--- src/rtl/higher_memory_arbiter_pkg.sv ---
// Shared types for the higher-memory arbiter: the memory operation encoding
// used on both the cache side and the backing-memory side, the arbiter FSM
// states, and the round-robin winner rule for two requesters.
package torrence_types;

  localparam int XLEN_DEFAULT = 32;

  // Zero value is MEM_NOP so a reset issue register never looks like a real op.
  typedef enum logic [1:0] {
    MEM_NOP   = 2'd0,
    MEM_LOAD  = 2'd1,
    MEM_STORE = 2'd2
  } memory_operation_e;

  typedef enum logic [1:0] {
    ARB_IDLE    = 2'd0,
    ARB_ISSUE   = 2'd1,
    ARB_RESPOND = 2'd2
  } arb_state_e;

  // Two-way round robin: a lone requester wins outright; under contention
  // the requester that did not win last time goes next.
  function automatic logic rr_winner(input logic [1:0] valid,
                                     input logic       last_grant);
    logic win;
    win = 1'b0;
    case (valid)
      2'b01:   win = 1'b0;
      2'b10:   win = 1'b1;
      2'b11:   win = ~last_grant;
      default: win = 1'b0;
    endcase
    return win;
  endfunction

endpackage

--- src/rtl/higher_memory_arbiter_rr_pick2.sv ---
// Combinational round-robin pick between two requesters. Produces whether
// anyone is asking and which index wins; no state of its own, the caller
// owns the last-grant register.
module rr_pick2
  import torrence_types::*;
(
  input  logic [1:0] valid_i,
  input  logic       last_grant_i,
  output logic       any_o,
  output logic       winner_o
);

  // Winner decode from the pending mask and the previous grant.
  always_comb begin
    any_o    = |valid_i;
    winner_o = rr_winner(valid_i, last_grant_i);
  end

endmodule

--- src/rtl/higher_memory_arbiter.sv ---
// Arbitrates the instruction cache (requester 0) and data cache (requester 1)
// onto a single higher-memory port. One transaction at a time:
//   IDLE    -> pick a winner, latch its request into the issue registers
//   ISSUE   -> present the latched request downstream until memory fulfills
//   RESPOND -> one-cycle fulfilled pulse to the winner, loaded word from the
//              shared response register
// Handshake: a requester holds valid and its fields stable until it sees its
// fulfilled pulse; memory sees mem_req_valid held until it pulses
// mem_req_fulfilled, which is only honoured while in ISSUE. Every output is a
// register or a decode of registered state, so no input reaches an output
// combinationally.
module higher_memory_arbiter
  import torrence_types::*;
#(
  parameter int XLEN = XLEN_DEFAULT
) (
  input  logic              clk,
  input  logic              reset_n,

  input  logic [XLEN-1:0]   r0_req_address,
  input  memory_operation_e r0_req_operation,
  input  logic [XLEN-1:0]   r0_req_store_word,
  input  logic              r0_req_valid,
  output logic [XLEN-1:0]   r0_req_loaded_word,
  output logic              r0_req_fulfilled,

  input  logic [XLEN-1:0]   r1_req_address,
  input  memory_operation_e r1_req_operation,
  input  logic [XLEN-1:0]   r1_req_store_word,
  input  logic              r1_req_valid,
  output logic [XLEN-1:0]   r1_req_loaded_word,
  output logic              r1_req_fulfilled,

  output logic [XLEN-1:0]   mem_req_address,
  output memory_operation_e mem_req_operation,
  output logic [XLEN-1:0]   mem_req_store_word,
  output logic              mem_req_valid,
  input  logic [XLEN-1:0]   mem_req_loaded_word,
  input  logic              mem_req_fulfilled,

  output logic              busy
);

  arb_state_e        state_q;
  logic              last_grant_q;
  logic              grant_id_q;
  logic [XLEN-1:0]   issue_address_q;
  memory_operation_e issue_operation_q;
  logic [XLEN-1:0]   issue_store_word_q;
  logic [XLEN-1:0]   resp_word_q;

  logic              pick_any;
  logic              pick_winner;
  logic [XLEN-1:0]   issue_address_d;
  memory_operation_e issue_operation_d;
  logic [XLEN-1:0]   issue_store_word_d;

  rr_pick2 u_pick (
    .valid_i      ({r1_req_valid, r0_req_valid}),
    .last_grant_i (last_grant_q),
    .any_o        (pick_any),
    .winner_o     (pick_winner)
  );

  // Fields of whichever requester the picker selects; only consumed in IDLE.
  always_comb begin
    issue_address_d    = r0_req_address;
    issue_operation_d  = r0_req_operation;
    issue_store_word_d = r0_req_store_word;
    if (pick_winner) begin
      issue_address_d    = r1_req_address;
      issue_operation_d  = r1_req_operation;
      issue_store_word_d = r1_req_store_word;
    end
  end

  // Arbiter FSM with its issue, grant and response registers.
  always_ff @(posedge clk or negedge reset_n) begin
    if (!reset_n) begin
      state_q            <= ARB_IDLE;
      last_grant_q       <= 1'b1;
      grant_id_q         <= 1'b0;
      issue_address_q    <= '0;
      issue_operation_q  <= MEM_NOP;
      issue_store_word_q <= '0;
      resp_word_q        <= '0;
    end else begin
      case (state_q)
        ARB_IDLE: begin
          if (pick_any) begin
            state_q            <= ARB_ISSUE;
            grant_id_q         <= pick_winner;
            last_grant_q       <= pick_winner;
            issue_address_q    <= issue_address_d;
            issue_operation_q  <= issue_operation_d;
            issue_store_word_q <= issue_store_word_d;
          end
        end
        ARB_ISSUE: begin
          if (mem_req_fulfilled) begin
            resp_word_q <= mem_req_loaded_word;
            state_q     <= ARB_RESPOND;
          end
        end
        ARB_RESPOND: begin
          state_q <= ARB_IDLE;
        end
        default: begin
          state_q <= ARB_IDLE;
        end
      endcase
    end
  end

  // Output decode from registered state only.
  always_comb begin
    mem_req_valid      = (state_q == ARB_ISSUE);
    mem_req_address    = issue_address_q;
    mem_req_operation  = issue_operation_q;
    mem_req_store_word = issue_store_word_q;
    r0_req_fulfilled   = (state_q == ARB_RESPOND) && !grant_id_q;
    r1_req_fulfilled   = (state_q == ARB_RESPOND) &&  grant_id_q;
    r0_req_loaded_word = resp_word_q;
    r1_req_loaded_word = resp_word_q;
    busy               = (state_q != ARB_IDLE);
  end

endmodule
--- config.mk ---
export PLATFORM = ihp-sg13g2
export DESIGN_NAME = higher_memory_arbiter
export DESIGN_NICKNAME = d
export VERILOG_FILES = /design/src/rtl/higher_memory_arbiter_pkg.sv /design/src/rtl/higher_memory_arbiter_rr_pick2.sv /design/src/rtl/higher_memory_arbiter.sv
export SDC_FILE = /design/constraint.sdc
export NUM_CORES = 1
export LEC_CHECK = 0
export ABC_CLOCK_PERIOD_IN_PS = 1000
export BUFFER_PORTS_ARGS = -buffer_cell sg13g2_buf_2
export CELL_PAD_IN_SITES_DETAIL_PLACEMENT = 1
export CELL_PAD_IN_SITES_GLOBAL_PLACEMENT = 2
export CORE_MARGIN = 25
export CORE_UTILIZATION = 27
export DETAILED_ROUTE_END_ITERATION = 10
export GPL_ROUTABILITY_DRIVEN = 0
export HOLD_SLACK_MARGIN = 0.12
export MAX_ROUTING_LAYER = Metal4
export PLACE_DENSITY_LB_ADDON = 0.08
export SLEW_MARGIN = 40
export SYNTH_ARGS = -nofsm -noshare
export SYNTH_HDL_FRONTEND = slang
export SYNTH_SLANG_ARGS = --single-unit
--- constraint.sdc ---
create_clock -name clk -period 1 [get_ports clk]
set_clock_uncertainty 0.2 [all_clocks]
set_input_delay 0.25 -clock clk [delete_from_list [all_inputs] [get_ports clk]]
set_output_delay 0.25 -clock clk [all_outputs]
set_load 0.05 [all_outputs]
==> out/metrics.csv, run 1 <==
stage,metric,value,unit
place,dpl.hpwl,29700,microns
critical_path,cp_max_fo,2,
routing,wl_metal2,25200,microns
critical_path,worst-r2r-cell-count,9,
finish,fillCellCount,2075,
global_route,first_global_vias,7321,
critical_path,start_kind,register,
critical_path,critPathRequiredTime,550,ps
yosys,netlist_area,9740,sq um
pwr,power,32.9,mW
sta,drv_fanout,1,
critical_path,rr_endpoint,mem_req_address[0]$_DFFE_PN0P_,
place,placed_area,13300,sq um
sta,max_freq,0.768,GHz
routing,via_per_inst,5.72,
sta,hold_ws,111,ps
yosys,synthDistinctLibCells,20,
place,dp_slack,-304,ps
finish,multi_input_area,3390,sq um
die,start_util,27.8,%
die,core,35000,sq um
die,tap_cells,0,
global_route,grt_max_degree,17,
sta,setup_violations,236,
sta,final.min_clock_period,1300,ps
routing,ant_nets,0,
global_route,grt_pass1_wl,62600,microns
critical_path,rrSetupSlack,-290,ps
routing,dr_wl_metal4,1300,microns
yosys,yosysWarnings,1,
finish,stdcell_area,20800,sq um
clock_network,cts-root-buf,buf_8,
yosys,ys_ff_latch,102,
sta,rsz0062_at_grt,true,
critical_path,setup.worst_path.start,state_q[0]$_DFFE_PN0P_,
clock_network,clkTransAtPathRegs,30,ps
status,run_status,"finished, violations left",
routing,wirelength,43700,microns
critical_path,endpoint,r0_req_fulfilled,
critical_path,critPathArrivalTime,850,ps
sta,worst_pin_slew,250,ps
global_route,antenna_found_initial,0,
die,die_w,240,microns
sta,hold_viol,0,
min_path,hold_class,in -> reg,
routing,drtPass1Iterations,6,
status,violations,"max-fanout violations, negative setup slack",
pwr,ir_drop,19.3,mV
finish,diodes,0,
min_path,min_from,r0_req_valid,
sta,timing.final.max_slew_violations,0,
die,dieHeight,240,microns
clock_network,htreeDepth,4,
routing,avgRoutedWirePerCell,37.1,microns
pwr,power_density,1580,nW/um^2
yosys,syn_area_per_cell,19.0,sq um
die,io_pins,303,
finish,nets,1335,
routing,drt-initial-drc-count,436,
routing,wl_metal3,17200,microns
clock_network,clk_latency,300,ps
finish,drive_gt1_share,46.7,%
clock_network,tritoncts,done,
yosys,synth_seq_area_share,51.3,%
routing,vias,6741,
die,die-area,57600,sq um
die,fp-row-count,49,
clock_network,cts_buffer_depth,2,
sta,slew_headroom,90.0,%
global_route,track_usage,13.6,%
finish,areaGrowthSynthToFinish,114,%
critical_path,worstSetupPathType,reg -> out,
routing,route.detailed.drc,0,
yosys,syn-instance-count,514,
yosys,syn_nets,683,
clock_network,cts_buffers,17,
place,io_buffer_count,302,
finish,register_area,5180,sq um
critical_path,end_kind,output port,
flow_run,cap_violations,0,
pwr,power_leakage,1070,nW
global_route,overflow,0,
critical_path,r2r_start,state_q[1]$_DFFE_PN0P_,
sta,fin_ws,-302,ps
clock_network,cts_sinks,102,
sta,min_period_over_period,130,%
## power by group
part / internal [mW] / total, mW / switching, mW
registers: 8.65 / 9.97 / 1.32
clock network: 2.48 / 3.88 / 1.39
logic: 10.4 / 19.0 / 8.63
total: 21.5 / 32.9 / 11.3
## how the worst min path moves through the flow
stage | end | slack (ps) | cells past startpoint
final | last_grant_q$_DFFE_PN1P_ | 110 | 4
after global routing | mem_req_operation[0]$_DFFE_PN0P_ | 120 | 3
after floorplan | last_grant_q$_DFFE_PN1P_ | 80 | 2
after detailed placement | grant_id_q$_DFFE_PN0P_ | 110 | 2
after global placement | grant_id_q$_DFFE_PN0P_ | 110 | 2
after CTS | last_grant_q$_DFFE_PN1P_ | 100 | 4
## critical path, stage by stage (launching register included)
cell and delay, ps:
dfrbpq_2 190, buf_2 80, nor2b_2 60, nor2b_2 120, buf_8 100
## layer usage
metal	part of all wire (%)	vias up	GRT usage, %
Metal1	-	3336	-
Metal4	3.0	0	0.787
Metal2	58	3269	26.2
Metal5	0	-	-
Metal3	39	136	13.8
## repair_timing
action | CTS | global route
gates cloned | 0 | 0
resized for setup | 421 | 36
setup buffers | 76 | 34
pin swaps | 147 | 74
hold buffers | 167 | 4
endpoints found under the hold margin | 105 | 5
endpoints found under the setup margin | 236 | 239
## registers in the layout, summed over array words and instances, names as in the netlist
register,cells
mem_req_store_word,32
mem_req_operation,2
mem_req_address,32
last_grant_q,1
grant_id_q,1
r0_req_loaded_word,32
state_q,2
## stage by stage
stage               utilization (%)  setup TNS (ps)  instances
global placement               38.0          -16870        870
detailed placement             38.1          -20320        872
CTS                            57.7          -30920       1146
finish                         59.4          -27880       1179
floorplan                         -           -5710        514
global route                   59.4          -42090       1179
## cell families (layout without fill, tap and decap cells)
group	Yosys count	after routing	share of synthesized area, %
AO/OA/AOI/OAI	69	69	6.43
flip-flops	102	102	51.3
multiplexers	32	32	5.96
buffers and inverters	99	764	14.0
AND/OR/NAND/NOR	212	212	22.3
## layout make-up
class,instances,share of cell area (%)
Sequential cell,102,24.9
Clock buffer,22,3.77
Clock inverter,10,0.261
Inverter,2,0.139
Timing Repair Buffer,730,54.7
Multi-Input combinational cell,313,16.3
## cell usage in the layout, fill, tap and decap left out
master         count
nand4_1          132
buf_4             11
buf_2            195
nand2b_1           1
nand2_2            2
nor2_2             2
nand2_1            2
and2_1             1
mux2_1            32
inv_4              1
nor2b_2            3
dfrbpq_1           1
inv_1             10
buf_16            42
dlygate4sd3_1    170
inv_8              1
nand2b_2           1
buf_1            142
dfrbpq_2         101
o21ai_1           69
nand3_1           68
buf_8            192
## Yosys cell counts, drive strengths merged
library cell    n  area share, %
and2            1          0.093
buf            97             14
dfrbpq        102             51
inv             2           0.17
mux2           32            6.0
nand2           4           0.37
nand2b          2           0.24
nand3          68            6.3
nand4         132             15
nor2            2           0.22
nor2b           3           0.32
o21ai          69            6.4
Note: power is estimated with default switching activity, not from simulation.
==> inputs of run 2 (changes only) <==
--- a/config.mk
+++ b/config.mk
@@ -7,7 +7,7 @@
 export LEC_CHECK = 0
 export ABC_CLOCK_PERIOD_IN_PS = 1000
 export BUFFER_PORTS_ARGS = -buffer_cell sg13g2_buf_2
-export CELL_PAD_IN_SITES_DETAIL_PLACEMENT = 1
+export CELL_PAD_IN_SITES_DETAIL_PLACEMENT = 0
 export CELL_PAD_IN_SITES_GLOBAL_PLACEMENT = 2
 export CORE_MARGIN = 25
 export CORE_UTILIZATION = 27
==> run 2 against run 1 <==
Against the previous run: the flow still finishes with violations (max-fanout violations, negative setup slack); non-clock buffer count decreased by 24; via count decreased by 5.8%; sequential share of layout area is 0.057 points higher; largest cell class unchanged.
==> out/metrics.csv, run 2 (synthesis results as in run 1) <==
stage,metric,value,unit,change
status,run_status,"finished, violations left",,unchanged
status,violations,"max-fanout violations, negative setup slack",,unchanged
die,die-area,57600,sq um,unchanged
clock_network,cts-root-buf,buf_8,,unchanged
clock_network,tritoncts,done,,unchanged
critical_path,cp_common_cell,buf_8,,was nor2b_2
sta,rsz0062_at_grt,true,,unchanged
place,dpl.hpwl,28500,microns,was 29700 microns
place,io_buffer_count,302,,unchanged
pwr,power_leakage,1180,nW,was 1070 nW
die,dieHeight,240,microns,unchanged
routing,route.detailed.drc,0,,unchanged
pwr,power.switching,11.0,mW,was 11.3 mW
routing,drt-initial-drc-count,340,,was 436
pwr,power_density,1570,nW/um^2,was 1580 nW/um^2
global_route,overflow,0,,unchanged
routing,drtPass1Iterations,4,,was 6
finish,fillCellCount,1736,,was 2075
sta,fin_ws,-306,ps,was -302 ps
sta,drv_fanout,1,,unchanged
finish,finalNonFillerCells,1150,,was 1179
routing,vias,6347,,was 6741
flow_run,cap_violations,0,,unchanged
sta,setup_violations,236,,unchanged
sta,min_period_over_period,131,%,was 130%
critical_path,timing.critical_path.buf_inv,3,,was 2
critical_path,start_kind,register,,unchanged
finish,multi_input_area,3390,sq um,unchanged
finish,diodes,0,,unchanged
routing,via_per_inst,5.52,,was 5.72
finish,nets,1311,,was 1335
critical_path,end_kind,output port,,unchanged
die,tap_cells,0,,unchanged
clock_network,cts_buffer_depth,2,,unchanged
critical_path,cp_max_fo,2,,unchanged
die,start_util,27.8,%,unchanged
clock_network,htreeDepth,4,,unchanged
finish,drive_gt1_share,47.5,%,was 46.7%
pwr,clkPwrFrac,11.4,%,was 11.8%
global_route,track_usage,11.8,%,was 13.6%
sta,hold_viol,0,,unchanged
clock_network,clkTransAtPathRegs,30,ps,about the same
pwr,p_comb_share,58.1,%,was 57.8%
critical_path,critPathTopFamily,buffers and inverters,,was flip-flops
pwr,seq_power_share,30.5,%,was 30.4%
routing,avgRoutedWirePerCell,33.1,microns,was 37.1 microns
clock_network,cts_sinks,102,,unchanged
clock_network,cts_buffers,17,,unchanged
die,core,35000,sq um,unchanged
die,io_pins,303,,unchanged
routing,ant_nets,0,,unchanged
sta,worst_pin_slew,251,ps,was 250 ps
global_route,grt_max_degree,17,,unchanged
die,die_w,240,microns,unchanged
min_path,hold_class,in -> async,,was in -> reg
pwr,ir_drop,16.3,mV,was 19.3 mV
sta,max_freq,0.766,GHz,was 0.768 GHz
finish,final_cell_mix,"buf_2, buf_8, dlygate4sd3_1, nand4_1, buf_1",,"was buf_2, buf_8, dlygate4sd3_1, buf_1, nand4_1"
sta,slew_headroom,90.0,%,about the same
global_route,grt_pass1_wl,54800,microns,was 62600 microns
sta,hold_ws,115,ps,was 111 ps
sta,timing.final.max_slew_violations,0,,unchanged
critical_path,worstSetupPathType,reg -> out,,unchanged
die,fp-row-count,49,,unchanged
critical_path,critPathRequiredTime,550,ps,about the same
finish,areaGrowthSynthToFinish,113,%,was 114%
critical_path,crit_chain,"buf_8, nor2b_2, buf_2, buf_8",,"was buf_2, nor2b_2, nor2b_2, buf_8"
global_route,antenna_found_initial,0,,unchanged
critical_path,max_stage_delay,200,ps,was 190 ps
critical_path,critPathArrivalTime,860,ps,was 850 ps
place,placed_cells,872,,unchanged
global_route,first_global_vias,7018,,was 7321
finish,register_area,5180,sq um,about the same
routing,wirelength,38100,microns,was 43700 microns
sta,final.min_clock_period,1310,ps,was 1300 ps
pwr,p_int,21.7,mW,was 21.5 mW
clock_network,clk_latency,300,ps,about the same
critical_path,slowest_stage,dfrbpq_2,,unchanged
finish,final_common_cell,buf_2,,unchanged
pwr,swShare,33.6,%,was 34.5%
==> run 2: changes by cell type in the layout (fill, tap and decap cells not counted), sizes merged <==
cell / delta
dlygate4sd3: -1
buf: -28
==> run 2: layout make-up <==
cell class / instances / area share, %
timing repair buffer: 706 / 54.7
sequential: 102 / 24.9
multi-input combinational: 313 / 16.3
clock buffer: 17 / 3.61
clock inverter: 10 / 0.262
inverter: 2 / 0.140
==> run 2: metal layers <==
layer | track usage (%) | wire (microns)
Metal3 | 13.2 | 16200
Metal4 | 0.255 | 969
Metal5 | - | 0
Metal2 | 21.5 | 20900
==> run 2: tightest hold or removal path, stage by stage <==
cell and delay [ps]:
buf_2 90, buf_8 90, buf_8 80
==> run 2: metrics by stage <==
stage               util (%)  TNS, ps  total power [mW]  area (sq um)  worst slack, ps
floorplan                  -    -5710              17.1          9950             -165
global placement        38.0   -16870              21.1         13300             -241
detailed placement      38.1   -19010              21.1         13300             -274
CTS                     57.1   -36160              31.2         20000             -340
global route            59.3   -44040              33.9         20800             -404
finish                  59.3   -27460              32.7         20800             -306
==> run 2: power by group through the flow <==
| stage | Sequential [mW] | Clock, mW | Combinational, mW |
|---|---|---|---|
| global placement | 9.11 | 0 | 12.0 |
| detailed placement | 9.13 | 0 | 12.0 |
| CTS | 9.90 | 3.80 | 17.5 |
| floorplan | 12.0 | 0 | 5.08 |
| finish | 9.96 | 3.72 | 19.0 |
| global route | 10.1 | 3.96 | 19.8 |
==> run 2: worst paths after layout <==
| check | cells after the start | slack, ps | startpoint | end |
|---|---|---|---|---|
| min | 3 | 120 | reset_n | mem_req_store_word[15]$_DFFE_PN0P_ |
| max reg2reg | 8 | -260 | state_q[1]$_DFFE_PN0P_ | mem_req_store_word[28]$_DFFE_PN0P_ |
| max in group asynchronous | 4 | 40 | reset_n | mem_req_address[0]$_DFFE_PN0P_ |
| min in group clk | 4 | 120 | r1_req_valid | mem_req_address[6]$_DFFE_PN0P_ |
| min reg2reg | 2 | 130 | mem_req_address[30]$_DFFE_PN0P_ | mem_req_address[30]$_DFFE_PN0P_ |
| max | 4 | -310 | state_q[0]$_DFFE_PN0P_ | mem_req_valid |
==> run 2: repair_timing <==
item / 4_1_cts / 5_1_grt
resized for setup: 408 / 60
pin swaps: 34 / 131
endpoints found under the hold margin: 106 / 5
endpoints found under the setup margin: 236 / 237
hold buffers: 168 / 2
setup buffers: 70 / 19
==> inputs of run 3 (changes only) <==
--- a/config.mk
+++ b/config.mk
@@ -16,6 +16,7 @@
 export HOLD_SLACK_MARGIN = 0.12
 export MAX_ROUTING_LAYER = Metal4
 export PLACE_DENSITY_LB_ADDON = 0.08
+export REMOVE_ABC_BUFFERS = 1
 export SLEW_MARGIN = 40
 export SYNTH_ARGS = -nofsm -noshare
 export SYNTH_HDL_FRONTEND = slang
==> run 3 against run 2 <==
Against the previous run: the flow still finishes with violations (max-fanout violations, negative setup slack); critical path depth stayed put; flip-flop and latch count stayed put; wire length up 1.3%; total power rose by 1.9%; global-route usage rose by 0.23 points; utilization rose by 0.60 points; die area did not move; count of clock-buffer cells in the layout unchanged; clock power about the same; largest power group unchanged.
==> out/metrics.csv, run 3 (synthesis results as in run 1) <==
stage,metric,value,unit,change
pwr,ir_drop,25.7,mV,was 16.3 mV
die,die_w,240,microns,unchanged
sta,worst_pin_slew,175,ps,was 251 ps
min_path,hold_class,reg -> reg,,was in -> async
global_route,overflow,0,,unchanged
sta,drv_fanout,1,,unchanged
routing,ant_nets,0,,unchanged
critical_path,critPathRequiredTime,550,ps,about the same
global_route,antenna_found_initial,0,,unchanged
global_route,first_global_vias,6957,,was 7018
sta,final.min_clock_period,1310,ps,about the same
sta,fin_ws,-308,ps,was -306 ps
pwr,swShare,33.5,%,was 33.6%
routing,drt-initial-drc-count,460,,was 340
min_path,worstHoldPathCells,2,,
flow_run,cap_violations,0,,unchanged
routing,route.detailed.drc,0,,unchanged
critical_path,worstSetupPathType,reg -> out,,unchanged
clock_network,cts_buffer_depth,2,,unchanged
sta,slew_headroom,93.0,%,was 90.0%
place,placed_cells,864,,was 872
critical_path,start_kind,register,,unchanged
routing,via_per_inst,5.62,,was 5.52
pwr,p_comb_share,58.9,%,was 58.1%
sta,hold_viol,0,,unchanged
finish,drive_gt1_share,47.9,%,was 47.5%
clock_network,clkTransAtPathRegs,30,ps,about the same
finish,finalNonFillerCells,1141,,was 1150
die,start_util,27.8,%,unchanged
finish,areaGrowthSynthToFinish,115,%,was 113%
pwr,power.switching,11.1,mW,was 11.0 mW
die,fp-row-count,49,,unchanged
clock_network,cts_sinks,102,,unchanged
finish,fillCellCount,1681,,was 1736
global_route,grt_max_degree,17,,unchanged
pwr,power,33.3,mW,was 32.7 mW
global_route,track_usage,12.0,%,was 11.8%
die,core,35000,sq um,unchanged
routing,wirelength,38500,microns,was 38100 microns
sta,timing.final.max_slew_violations,0,,unchanged
pwr,clkPwrFrac,11.3,%,was 11.4%
place,dpl.hpwl,28100,microns,was 28500 microns
finish,final_common_cell,buf_2,,unchanged
routing,drtPass1Iterations,4,,unchanged
clock_network,clk_latency,300,ps,about the same
status,violations,"max-fanout violations, negative setup slack",,unchanged
finish,final_cell_mix,"buf_2, buf_8, dlygate4sd3_1, nand4_1, buf_1",,unchanged
die,io_pins,303,,unchanged
die,tap_cells,0,,unchanged
sta,setup_tns,-23270,ps,was -27460 ps
place,placed_area,13200,sq um,was 13300 sq um
sta,rsz0062_at_grt,true,,unchanged
critical_path,end_kind,output port,,unchanged
critical_path,cp_max_fo,3,,was 2
pwr,power_leakage,1190,nW,was 1180 nW
die,die-area,57600,sq um,unchanged
pwr,seq_power_share,29.9,%,was 30.5%
critical_path,critPathArrivalTime,860,ps,about the same
pwr,p_int,22.2,mW,was 21.7 mW
clock_network,cts-root-buf,buf_8,,unchanged
clock_network,cts_buffers,17,,unchanged
routing,vias,6417,,was 6347
die,dieHeight,240,microns,unchanged
finish,diodes,0,,unchanged
sta,min_period_over_period,131,%,about the same
status,run_status,"finished, violations left",,unchanged
critical_path,worst-r2r-cell-count,9,,was 8
clock_network,tritoncts,done,,unchanged
finish,nets,1302,,was 1311
pwr,power_density,1590,nW/um^2,was 1570 nW/um^2
place,io_buffer_count,302,,unchanged
sta,setup_violations,235,,was 236
routing,avgRoutedWirePerCell,33.8,microns,was 33.1 microns
finish,stdcell_area,21000,sq um,was 20800 sq um
sta,max_freq,0.764,GHz,was 0.766 GHz
clock_network,htreeDepth,4,,unchanged
global_route,grt_pass1_wl,55800,microns,was 54800 microns
## run 3: layout make-up
cell class                 instances  area [sq um]  share of cell area (%)
sequential                       102          5180                    24.7
multi-input combinational        313          3390                    16.1
clock buffer                      17           749                    3.57
inverter                           2          23.6                   0.112
timing repair buffer             697         11600                    55.2
clock inverter                    10          54.4                   0.259
## run 3: final timing paths
| kind | from | endpoint | slack [ps] |
|---|---|---|---|
| worst max-delay path | state_q[0]$_DFFE_PN0P_ | r0_req_fulfilled | -310 |
| worst min-delay path | mem_req_store_word[7]$_DFFE_PN0P_ | mem_req_store_word[7]$_DFFE_PN0P_ | 130 |
| worst max register to register | state_q[1]$_DFFE_PN0P_ | mem_req_store_word[23]$_DFFE_PN0P_ | -230 |
| worst min register to register | mem_req_store_word[7]$_DFFE_PN0P_ | mem_req_store_word[7]$_DFFE_PN0P_ | 130 |
| max in group asynchronous | reset_n | r0_req_loaded_word[30]$_DFFE_PN0P_ | 30 |
| min in group asynchronous | reset_n | r0_req_loaded_word[23]$_DFFE_PN0P_ | 150 |
## run 3: repair_timing
action / 4_1_cts / 5_1_grt
hold buffers: 168 / 0
endpoints found under the setup margin: 235 / 235
gates resized for setup: 439 / 38
setup buffers: 62 / 25
hold endpoints to repair: 105 / 0
pin swaps: 163 / 102
## run 3: metal layers
layer   part of all wire [%]  vias up  GRT usage [%]  wire [microns]
Metal1                     -     3251              -               -
Metal2                    56     3023           22.9           21700
Metal5                     0        -              -               0
Metal4                   1.5        0         0.0225             586
Metal3                    42      143           12.9           16200
## run 3: power groups by stage
stage	Clock (mW)	Sequential, mW	Combinational (mW)
6_report	3.75	9.95	19.6
5_1_grt	4.00	10.1	20.4
4_1_cts	3.84	9.92	18.5
3_5_place_dp	0	9.11	11.7
3_3_place_gp	0	9.10	11.7
2_1_floorplan	0	13.0	2.15
## run 3: worst max-delay path, stage by stage (launching register included)
cell      delay (ps)
dfrbpq_2         190
buf_1             60
nor2b_1           70
nor2b_2          130
buf_8            100
## run 3: through the flow
| stage | setup slack [ps] | hold WS [ps] | utilization, % |
|---|---|---|---|
| 6_report | -308 | 129 | 59.9 |
| 5_1_grt | -390 | 127 | 59.9 |
| 4_1_cts | -345 | 101 | 58.2 |
| 3_5_place_dp | -407 | 106 | 37.6 |
| 3_3_place_gp | -276 | 110 | 37.5 |
| 2_1_floorplan | -1840 | 82.5 | - |
